$ cat src/rtl/sync_r2w_level.sv
// Read-to-write Gray pointer synchroniser with registered write-side fill level and full flags.
// Optional Gray-sequence checking on the synchronised pointer: define SYNC_R2W_GRAY_CHECK_EN.
module sync_r2w_level #(
  parameter int unsigned ADDRSIZE     = 5,
  parameter int unsigned SYNC_STAGES  = 2,
  parameter int unsigned AFULL_THRESH = 28
) (
  input  logic                wclk,
  input  logic                wrst,
  input  logic [ADDRSIZE:0]   rptr,
  input  logic [ADDRSIZE:0]   wbin_next,
  output logic [ADDRSIZE:0]   wq_rptr,
  output logic [ADDRSIZE:0]   wq_rbin,
  output logic [ADDRSIZE:0]   wlevel,
  output logic                wfull,
  output logic                walmost_full,
  output logic                wq_valid,
  output logic                wgray_err
);

  localparam int unsigned PW    = ADDRSIZE + 1;
  localparam int unsigned DEPTH = 1 << ADDRSIZE;
  localparam int unsigned CW    = $clog2(SYNC_STAGES + 1);

  logic [PW-1:0] sync_q [SYNC_STAGES];
  logic [CW-1:0] warm_cnt;
  logic [PW-1:0] level_c;

  // Plain flop chain; nothing may sit between stages.
  always_ff @(posedge wclk) begin
    if (wrst) begin
      for (int unsigned i = 0; i < SYNC_STAGES; i++) sync_q[i] <= '0;
    end else begin
      sync_q[0] <= rptr;
      for (int unsigned i = 1; i < SYNC_STAGES; i++) sync_q[i] <= sync_q[i-1];
    end
  end

  assign wq_rptr = sync_q[SYNC_STAGES-1];

  // Each binary bit is the XOR of all Gray bits at or above it.
  always_comb begin
    wq_rbin = '0;
    for (int unsigned i = 0; i < PW; i++) wq_rbin[i] = ^(wq_rptr >> i);
  end

  // Modular subtraction absorbs pointer wrap; MSB-only difference yields DEPTH.
  assign level_c = wbin_next - wq_rbin;

  always_ff @(posedge wclk) begin
    if (wrst) begin
      wlevel       <= '0;
      wfull        <= 1'b0;
      walmost_full <= 1'b0;
    end else begin
      wlevel       <= level_c;
      wfull        <= (level_c == PW'(DEPTH));
      walmost_full <= (level_c >= PW'(AFULL_THRESH));
    end
  end

  // Warm-up: valid once every stage holds a value sampled after reset.
  always_ff @(posedge wclk) begin
    if (wrst) begin
      warm_cnt <= '0;
      wq_valid <= 1'b0;
    end else if (!wq_valid) begin
      warm_cnt <= warm_cnt + 1'b1;
      wq_valid <= (warm_cnt == CW'(SYNC_STAGES - 1));
    end
  end

`ifdef SYNC_R2W_GRAY_CHECK_EN
  logic [PW-1:0] gray_diff_c;

  // The value about to enter the last stage versus the one leaving it.
  assign gray_diff_c = sync_q[SYNC_STAGES-2] ^ wq_rptr;

  always_ff @(posedge wclk) begin
    if (wrst) begin
      wgray_err <= 1'b0;
    end else if (wq_valid && ((gray_diff_c & (gray_diff_c - PW'(1))) != '0)) begin
      wgray_err <= 1'b1;
    end
  end
`else
  assign wgray_err = 1'b0;
`endif

endmodule
$ cat config.mk
export PLATFORM = ihp-sg13g2
export DESIGN_NAME = sync_r2w_level
export DESIGN_NICKNAME = d
export VERILOG_FILES = /design/src/rtl/sync_r2w_level.sv
export SDC_FILE = /design/constraint.sdc
export NUM_CORES = 1
export LEC_CHECK = 0
export BUFFER_PORTS_ARGS = -buffer_cell sg13g2_buf_2
export CORE_ASPECT_RATIO = 0.75
export CORE_MARGIN = 22
export CORE_UTILIZATION = 29
export DETAILED_ROUTE_END_ITERATION = 10
export PLACE_DENSITY_LB_ADDON = 0.08
export SLEW_MARGIN = 25
export SYNTH_ARGS = -nofsm -noshare
export SYNTH_HDL_FRONTEND = slang
export SYNTH_SLANG_ARGS = --single-unit
$ cat constraint.sdc
create_clock -name wclk -period 1.84 [get_ports wclk]
set_clock_uncertainty 0.1 [all_clocks]
set_input_delay 0 -clock wclk [delete_from_list [all_inputs] [get_ports wclk]]
set_output_delay 0 -clock wclk [all_outputs]
set_load 0.1 [all_outputs]
==> results.yml, run 1 <==
power:
  p_leak_nw: 281
  vdd_drop_max_v: 0.00339
  power_density_nw_per_um2: 467
  finalPower_mw: 1.32
setup_path:
  reg2reg_depth: 7
  max_stage_delay_ns: 0.24
  worstPathArrival_ns: 1.55
  start_kind: "flop"
  reg2reg_to: "wfull$_SDFF_PP0_"
  critical_path_depth: 7
  crit_start: "sync_q[0][9]$_SDFF_PP0_"
  slowest_stage: "dfrbpq_1"
  crit_top_cell: "xnor2_1"
  crit_chain: "xnor2_1, xnor2_1, a21oi_1, o21ai_1, nor2b_2, nand3_1, a221oi_1"
  end_kind: "flop"
  reg2reg_setup_slack_ns: 0.24
  cp_top_family: "compound AO/OA/AOI/OAI gates"
  r2r_start: "sync_q[0][9]$_SDFF_PP0_"
  crit_path_end: "wfull$_SDFF_PP0_"
  cp_max_fo: 5
  cp.required_ns: 1.79
  path_buf_inv: 0
  path_class: "reg -> reg"
sta:
  fmax_mhz: 624
  period_minus_slack_ns: 1.60
  slew_headroom: 0.902
  hold_viol: 0
  post-route-period-util: 0.872
  drv_fanout: 0
  setup_viol_count_final: 0
  worst_slew_pin_slew_ns: 0.246
  slew_violations: 0
  rsz0062_at_grt: "no"
routing:
  drt_wl_total_mm: 3.87
  drc_errors: 0
  detail-route-antenna-nets: 0
  via_per_inst: 4.62
  drt_iter0_drc: 73
  drt-wirelength-per-cell_um: 20.1
  firstDrtPassIters: 4
  vias: 891
logic_synthesis:
  synth_top_area_share: 0.522
  avgSynthCellArea_sq_um: 16.9
  netlist_instances: 128
  yosysSeqAreaShare: 0.522
  synthFlopType: "dfrbpq_1"
  synth_cell_types: 25
  synth_common_cells: "dfrbpq_1, nor2b_1, nor2_1, xnor2_1, buf_1"
  synth_seq_cells: 23
  ys_warn_count: 1
  synthesis.area_sq_um: 2160
  synthTopCellsByArea: "dfrbpq_1, xnor2_1, nor2b_1"
  yosysTopAreaCell: "dfrbpq_1"
  yosysMostFrequentCell: "dfrbpq_1"
layout:
  nFillCells: 461
  finalInstanceArea_sq_um: 2820
  nets: 208
  drive_gt1_frac: 0.228
  n_antenna_cell: 0
  syn2layout_area_growth_pct: 30.8
clock_tree:
  clock_tree.root_cell: "buf_4"
  cts_made_buffers: 5
  cts_tree: "done"
  post_cts_resized: 0
  h-tree-depth: 2
  clkLatencyLatePin_ns: 0.19
  clk_pin_slew_worst_paths_ns: 0.04
  clockBufferDepth: 2
  clock-sinks: 23
placement:
  port_buffers: 34
  placed_cell_area_sq_um: 2600
  globalplace.congestion: 0.489
  place_hpwl_mm: 3.10
grt:
  grt_pass1_vias: 980
  grt_pass1_wl_mm: 6.19
  gr-total-overflow: 0
  grt_max_degree: 9
  antenna_found_initial: 0
  grt_use_total: 0.0342
run:
  maxCapViolations: 0
floorplan:
  start_util: 0.302
  dieArea_sq_um: 17000
  io_pins: 36
  coreArea_sq_um: 7140
  num_rows: 19
  dieHeight_um: 119
  die_x_um: 144
  n_tap_cell: 0
min_path:
  hold_class: "in -> reg"
  hold_depth: 4
run_status:
  status: "complete, no violations"
==> worst reg2reg max path, stage delays in order (launching register included) <==
cell      delay [ns]
dfrbpq_1        0.24
xnor2_1         0.12
xnor2_1         0.23
a21oi_1         0.20
o21ai_1         0.18
nor2b_2         0.18
nand3_1         0.10
a221oi_1        0.13
==> sequential cells by signal (all words and copies together), names as in the netlist <==
signal	flops
sync_q	12
wq_valid	1
wlevel	6
wfull	1
warm_cnt	2
walmost_full	1
==> cell type report <==
cell class / count / area [sq um] / share of cell area
multi-input combinational: 87 / 916 / 0.325
clock inverter: 1 / 5.44 / 0.00193
tie: 24 / 174 / 0.0617
timing repair buffer: 47 / 484 / 0.172
sequential: 23 / 1130 / 0.400
inverter: 6 / 39.9 / 0.0141
clock buffer: 5 / 72.6 / 0.0257
==> stage by stage <==
stage               setup TNS, ns  std cells  hold WS (ns)  utilization  worst slack [ns]
floorplan                  -0.310        150       -0.0359            -            -0.123
global placement                0        178        0.0529        0.364             0.334
detailed placement              0        178        0.0546        0.364             0.287
CTS                             0        193        0.0213        0.395             0.252
global route                    0        193        0.0784        0.395            0.0747
finish                          0        193        0.0335        0.395             0.236
==> layout by cell type, fill, tap and decap left out, types with 4 or more instances in the layout <==
cell type / count
buf_2: 34
tiehi: 23
dfrbpq_1: 22
nor2b_1: 17
xnor2_1: 12
nor2_1: 12
dlygate4sd3_1: 9
o21ai_1: 7
a21oi_1: 6
inv_1: 5
nand3_1: 5
buf_4: 5
nand2_1: 4
buf_1: 4
==> kinds of logic (layout without fill, tap and decap cells) <==
| logic type | Yosys count | after routing | synth area share |
|---|---|---|---|
| xor+xnor | 15 | 15 | 0.101 |
| simple gates | 49 | 49 | 0.199 |
| buf+inv | 16 | 59 | 0.0496 |
| other cells | 2 | 24 | 0.00673 |
| compound gates | 20 | 20 | 0.0958 |
| mux | 3 | 3 | 0.0252 |
| flops | 23 | 23 | 0.522 |
==> power by group <==
group | switching [mW] | internal (mW)
Combinational | 0.261 | 0.104
Sequential | 0.0118 | 0.730
Clock | 0.107 | 0.102
==> what timing repair did <==
action / 4_1_cts / 5_1_grt
setup buffers: 0 / 0
hold buffers: 9 / 0
hold endpoints to repair: 12 / 0
==> worst min path at each step <==
stage,slack (ns),end,start
6_report,0.03,wlevel[1]$_SDFF_PP0_,wbin_next[0]
3_5_place_dp,0.05,sync_q[0][4]$_SDFF_PP0_,rptr[4]
3_3_place_gp,0.05,sync_q[0][2]$_SDFF_PP0_,rptr[2]
2_1_floorplan,-0.04,wlevel[2]$_SDFF_PP0_,wrst
5_1_grt,0.08,wlevel[1]$_SDFF_PP0_,wbin_next[0]
4_1_cts,0.02,wlevel[1]$_SDFF_PP0_,wbin_next[0]
==> per-layer routing <==
metal | vias up | wire (um) | track usage
Metal1 | 541 | - | -
Metal2 | 344 | 2430 | 0.0937
Metal3 | 6 | 1410 | 0.0484
Metal4 | 0 | 30 | 0
Metal5 | - | 0 | 0
No activity file was read; power rests on OpenSTA's default activity.
==> run 2: changes to the inputs <==
--- a/config.mk
+++ b/config.mk
@@ -5,7 +5,8 @@
 export SDC_FILE = /design/constraint.sdc
 export NUM_CORES = 1
 export LEC_CHECK = 0
-export BUFFER_PORTS_ARGS = -buffer_cell sg13g2_buf_2
+export ABC_AREA = 1
+export BUFFER_PORTS_ARGS = -buffer_cell sg13g2_buf_1
 export CORE_ASPECT_RATIO = 0.75
 export CORE_MARGIN = 22
 export CORE_UTILIZATION = 29
==> constraint.sdc (replaced) <==
create_clock -name wclk -period 1.6 [get_ports wclk]
set_clock_uncertainty 0.1 [all_clocks]
set_input_delay 0 -clock wclk [delete_from_list [all_inputs] [get_ports wclk]]
set_output_delay 0 -clock wclk [all_outputs]
set_load 0.1 [all_outputs]
==> run 2 against run 1 <==
Effect of this change: critical endpoint unchanged; the flow now finishes with violations (setup timing); critical path type unchanged; largest power group unchanged; sequential power grew 15%; sequential cell count unchanged; non-clock buffer count up 28.
==> results.yml, run 2 <==
setup_path:
  worstPathArrival_ns: 1.70
  cp_max_fo: 4
  crit_start: "sync_q[0][10]$_SDFF_PP0_"
  reg2reg_to: "wfull$_SDFF_PP0_"
  r2r_start: "sync_q[0][10]$_SDFF_PP0_"
  reg2reg_setup_slack_ns: -0.14
  path_class: "reg -> reg"
  end_kind: "flop"
  start_kind: "flop"
  reg2reg_depth: 16
  cp.required_ns: 1.57
sta:
  rsz0062_at_grt: "yes"
  slew_headroom: 0.831
  setup_viol_count_final: 4
  drv_fanout: 0
  post-route-period-util: 1.08
  slew_violations: 0
  setup_ws_ns: -0.136
  worst_slew_pin_slew_ns: 0.424
  hold_viol: 0
  finalSetupTns_ns: -0.490
  fmax_mhz: 576
  period_minus_slack_ns: 1.74
logic_synthesis:
  yosysSeqAreaShare: 0.554
  synth_top_area_share: 0.554
  yosysMostFrequentCell: "dfrbpq_1"
  avgSynthCellArea_sq_um: 15.9
  synthFlopType: "dfrbpq_1"
  synthTopCellsByArea: "dfrbpq_1, nor2b_1, nand2_1"
  synth_cell_types: 19
  ys_warn_count: 1
  synthesis.area_sq_um: 2030
  synth_seq_cells: 23
  netlist_instances: 128
  synth_common_cells: "dfrbpq_1, inv_1, nand2_1"
  yosysTopAreaCell: "dfrbpq_1"
clock_tree:
  clock-sinks: 23
  h-tree-depth: 2
  clockBufferDepth: 2
  clk_pin_slew_worst_paths_ns: 0.04
  clock_tree.root_cell: "buf_4"
  cts_made_buffers: 5
  clkLatencyLatePin_ns: 0.19
  cts_tree: "done"
grt:
  busiest_layer: "Metal2"
  grt_pass1_vias: 958
  grt_use_total: 0.0331
  grt_max_degree: 9
  gr-total-overflow: 0
  grt.metal2_usage: 0.0969
  grtUsagemetal4: 0
  grt_util_metal3: 0.0425
  antenna_found_initial: 0
  grt_pass1_wl_mm: 5.91
routing:
  firstDrtPassIters: 4
  vias: 911
  drt_iter0_drc: 29
  drt_wl_total_mm: 3.57
  via_per_inst: 4.09
  drt-wirelength-per-cell_um: 16.0
  detail-route-antenna-nets: 0
  drc_errors: 0
placement:
  port_buffers: 34
  globalplace.congestion: 0.482
  pre_cts_ws_ns: -0.156
  place_hpwl_mm: 2.96
layout:
  syn2layout_area_growth_pct: 42.3
  nets: 236
  final_common_cell: "buf_1"
  nFillCells: 470
  largest_registers: "sync_q (12), wlevel (6), warm_cnt (2)"
  multi_input_area_sq_um: 766
  drive_gt1_frac: 0.166
  regMostFlops: "sync_q"
  register_area_sq_um: 1130
  layout_common_cells: "buf_1, tiehi, dfrbpq_1, nand2_2, inv_1"
  finalCoreUtilization: 0.418
  largest_reg_flops: 12
  n_antenna_cell: 0
min_path:
  hold_path_end: "wfull$_SDFF_PP0_"
  hold_start: "wbin_next[5]"
  hold_depth: 6
  hold_class: "in -> reg"
floorplan:
  die_x_um: 141
  num_rows: 19
  coreArea_sq_um: 6930
  io_pins: 36
  start_util: 0.294
  dieArea_sq_um: 16400
  dieHeight_um: 117
  n_tap_cell: 0
run_status:
  failed_checks: "setup timing"
  status: "finished with violations"
power:
  vdd_drop_max_v: 0.00328
  p_leak_nw: 258
  finalPower_mw: 1.53
  power_density_nw_per_um2: 527
run:
  maxCapViolations: 0
## run 2: timing repair
item,in CTS,in global routing
hold endpoints to repair,11,0
setup buffers,12,2
setup endpoints to repair,5,8
pin swaps,5,7
hold buffers,8,0
gates resized for setup,5,6
## run 2: metrics by stage
stage / hold slack [ns] / cell area (sq um) / cells
after global routing: 0.0539 / 2890 / 223
after global placement: 0.0480 / 2550 / 195
after detailed placement: 0.0479 / 2550 / 195
after floorplan: -0.00987 / 2210 / 150
final: 0.0454 / 2890 / 223
after CTS: 0.0468 / 2870 / 222
## run 2: worst max path at each step
stage | slack, ns | endpoint | cells after the start
2_1_floorplan | -0.53 | wfull$_SDFF_PP0_ | 14
3_3_place_gp | -0.11 | wfull$_SDFF_PP0_ | 16
3_5_place_dp | -0.16 | wfull$_SDFF_PP0_ | 16
4_1_cts | -0.13 | wfull$_SDFF_PP0_ | 17
5_1_grt | -0.28 | wfull$_SDFF_PP0_ | 16
6_report | -0.14 | wfull$_SDFF_PP0_ | 16
## run 2: logic make-up after synthesis
group / count (synthesis) / synth area share
and+or+nand+nor: 61 / 0.268
xor gates and xnor gates: 9 / 0.0642
AOI/OAI and AO/OA: 5 / 0.0223
other: 2 / 0.00714
buffers and inverters: 28 / 0.0847
DFF: 23 / 0.554
## run 2: where the power goes
part	internal, mW	total [mW]	switching [mW]
Clock	0.131	0.251	0.120
Combinational	0.122	0.424	0.301
Sequential	0.840	0.852	0.0115
Total	1.09	1.53	0.432
## run 2: worst max-delay path: stages (launching register included)
cell	delay, ns
dfrbpq_2	0.20
inv_2	0.03
nand2_2	0.04
nand3_1	0.16
nand3_1	0.10
nand3_1	0.13
nand2_2	0.08
inv_2	0.04
xnor2_1	0.13
nand2_2	0.09
nand2_2	0.05
nand2_2	0.05
nand2_2	0.04
xnor2_1	0.11
nor2b_2	0.14
nand2_2	0.06
nor3_2	0.07
## run 2: cell type report
cell class / count / share of cell area
Clock buffer: 7 / 0.0301
Sequential cell: 23 / 0.391
Timing Repair Buffer: 75 / 0.217
Multi-Input combinational cell: 75 / 0.265
Tie cell: 24 / 0.0602
Clock inverter: 1 / 0.00188
Inverter: 18 / 0.0357
## run 2: per-layer routing
metal	wire, um	up-vias
Metal1	-	565
Metal5	0	-
Metal4	58	0
Metal3	1120	8
Metal2	2380	338
==> run 3: changes to the inputs <==
--- a/config.mk
+++ b/config.mk
@@ -7,10 +7,11 @@
 export LEC_CHECK = 0
 export ABC_AREA = 1
 export BUFFER_PORTS_ARGS = -buffer_cell sg13g2_buf_1
+export CAP_MARGIN = 20
 export CORE_ASPECT_RATIO = 0.75
-export CORE_MARGIN = 22
 export CORE_UTILIZATION = 29
 export DETAILED_ROUTE_END_ITERATION = 10
+export HOLD_SLACK_MARGIN = 0.02
 export PLACE_DENSITY_LB_ADDON = 0.08
 export SLEW_MARGIN = 25
 export SYNTH_ARGS = -nofsm -noshare
==> run 3 against run 2 <==
Effect of this change: the run still ends with setup timing unresolved; sequential power about the same; non-clock buffer count increased by 7; die area decreased by 14%; combinational power increased by 3%; worst hold slack got worse by 0.0090 ns; final cell count increased by 3.1%; largest cell class unchanged; clock power increased by 4%; global-route usage increased by 0.36 points; design area increased by 2.3%.
==> results.yml, run 3 (synthesized netlist as in run 2, its figures left out) <==
setup_path:
  cp_top_family: "buffers and inverters"
  worstPathArrival_ns: 1.76
  crit_start: "sync_q[0][10]$_SDFF_PP0_"
  cp_max_fo: 3
  path_buf_inv: 13
  start_kind: "flop"
  cp.required_ns: 1.57
  critical_path_depth: 20
  max_stage_delay_ns: 0.20
  reg2reg_depth: 20
  end_kind: "flop"
  crit_top_cell: "buf_1"
  r2r_start: "sync_q[0][10]$_SDFF_PP0_"
  path_class: "reg -> reg"
  crit_chain: "inv_2, nand2_2, nand3_1, buf_1, buf_1, buf_1, buf_1, buf_1, buf_1, buf_1, buf_1, buf_1, buf_1, buf_1, buf_1, nand3_1, nand2_2, xnor2_1, nand2_1, nor3_2"
  slowest_stage: "dfrbpq_2"
clock_tree:
  h-tree-depth: 2
  clk_pin_slew_worst_paths_ns: 0.05
  cts_tree: "done"
  clockBufferDepth: 2
  cts_made_buffers: 5
  clkLatencyLatePin_ns: 0.19
  clock_tree.root_cell: "buf_4"
  clock-sinks: 23
floorplan:
  dieHeight_um: 108
  dieArea_sq_um: 14200
  coreArea_sq_um: 6530
  die_x_um: 132
  io_pins: 36
  num_rows: 18
  start_util: 0.311
  n_tap_cell: 0
placement:
  globalplace.congestion: 0.466
  port_buffers: 34
  placed_cell_area_sq_um: 2550
  place_hpwl_mm: 2.70
grt:
  grt_pass1_vias: 879
  grtUsagemetal4: 0
  gr-total-overflow: 0
  grt.metal2_usage: 0.113
  busiest_layer: "Metal2"
  grt_max_degree: 9
  grt_use_total: 0.0367
  grt_util_metal3: 0.0450
  grt_pass1_wl_mm: 5.43
  antenna_found_initial: 0
layout:
  regMostFlops: "sync_q"
  nets: 243
  finalInstanceArea_sq_um: 2960
  syn2layout_area_growth_pct: 45.5
  layout_common_cells: "buf_1, tiehi, dfrbpq_1, nand2_2, inv_1"
  drive_gt1_frac: 0.170
  largest_reg_flops: 12
  n_antenna_cell: 0
  final_common_cell: "buf_1"
  largest_registers: "sync_q (12), wlevel (6), warm_cnt (2)"
run_status:
  status: "finished with violations"
  failed_checks: "setup timing"
sta:
  hold_slack_ns: 0.0365
  hold_viol: 0
  setup_viol_count_final: 6
  post-route-period-util: 1.12
  slew_headroom: 0.828
  period_minus_slack_ns: 1.79
  rsz0062_at_grt: "yes"
  slew_violations: 0
  fmax_mhz: 559
  drv_fanout: 0
  worst_slew_pin_slew_ns: 0.432
  setup_ws_ns: -0.188
routing:
  detail-route-antenna-nets: 0
  vias: 925
  drt-wirelength-per-cell_um: 15.6
  via_per_inst: 4.02
  drt_wl_total_mm: 3.60
  drc_errors: 0
  drt_iter0_drc: 49
  firstDrtPassIters: 4
power:
  vdd_drop_max_v: 0.00572
  power_density_nw_per_um2: 522
  p_leak_nw: 235
min_path:
  hold_start: "wbin_next[5]"
  hold_class: "in -> reg"
  hold_depth: 6
run:
  maxCapViolations: 0
run 3: cell types whose count changed in the layout (fill, tap and decap cells not counted), sizes merged:
cell  change
buf       +7
run 3: power breakdown:
part           internal [mW]  switching, mW
combinational          0.131          0.304
clock                  0.131          0.129
sequential             0.840         0.0109
total                   1.10          0.444
run 3: metrics by stage:
| stage | power, mW | worst slack [ns] | TNS (ns) | instances | utilization |
|---|---|---|---|---|---|
| 4_1_cts | 1.55 | -0.100 | -0.429 | 223 | 0.441 |
| 3_5_place_dp | 1.25 | -0.126 | -0.391 | 195 | 0.390 |
| 3_3_place_gp | 1.25 | -0.0856 | -0.221 | 195 | 0.390 |
| 2_1_floorplan | 1.17 | -0.534 | -2.96 | 150 | - |
| 5_1_grt | 1.62 | -0.352 | -1.79 | 230 | 0.453 |
| 6_report | 1.55 | -0.188 | -0.785 | 230 | 0.453 |
run 3: what timing repair did:
action                                  4_1_cts  5_1_grt
pin swaps                                     7        7
gates resized for setup                       6        7
setup buffers                                14       14
hold buffers                                  8        0
endpoints found under the setup margin        5        8
endpoints found under the hold margin        11        0
run 3: final cells by class:
| class | count | area, sq um |
|---|---|---|
| Sequential cell | 23 | 1130 |
| Clock buffer | 7 | 87.1 |
| Timing Repair Buffer | 82 | 693 |
| Fill cell | 413 | 3570 |
| Inverter | 18 | 103 |
| Tie cell | 24 | 174 |
| Clock inverter | 1 | 5.44 |
| Multi-Input combinational cell | 75 | 766 |
run 3: path summary, 6_finish.rpt:
check / slack, ns / end
max: -0.19 / wfull$_SDFF_PP0_
min: 0.04 / wfull$_SDFF_PP0_
max reg2reg: -0.19 / wfull$_SDFF_PP0_
min reg2reg: 0.16 / sync_q[0][11]$_SDFF_PP0_
run 3: tightest hold or removal path: cells and delay by family:
| family | cells | cell delay, ns |
|---|---|---|
| buffers and inverters | 3 | 0.14 |
| xor gates and xnor gates | 1 | 0.07 |
| and+or+nand+nor | 2 | 0.09 |
run 3: routing by layer:
layer / share of wire / wire (um)
Metal4: 0.024 / 85
Metal3: 0.34 / 1220
Metal5: 0 / 0
Metal2: 0.64 / 2290
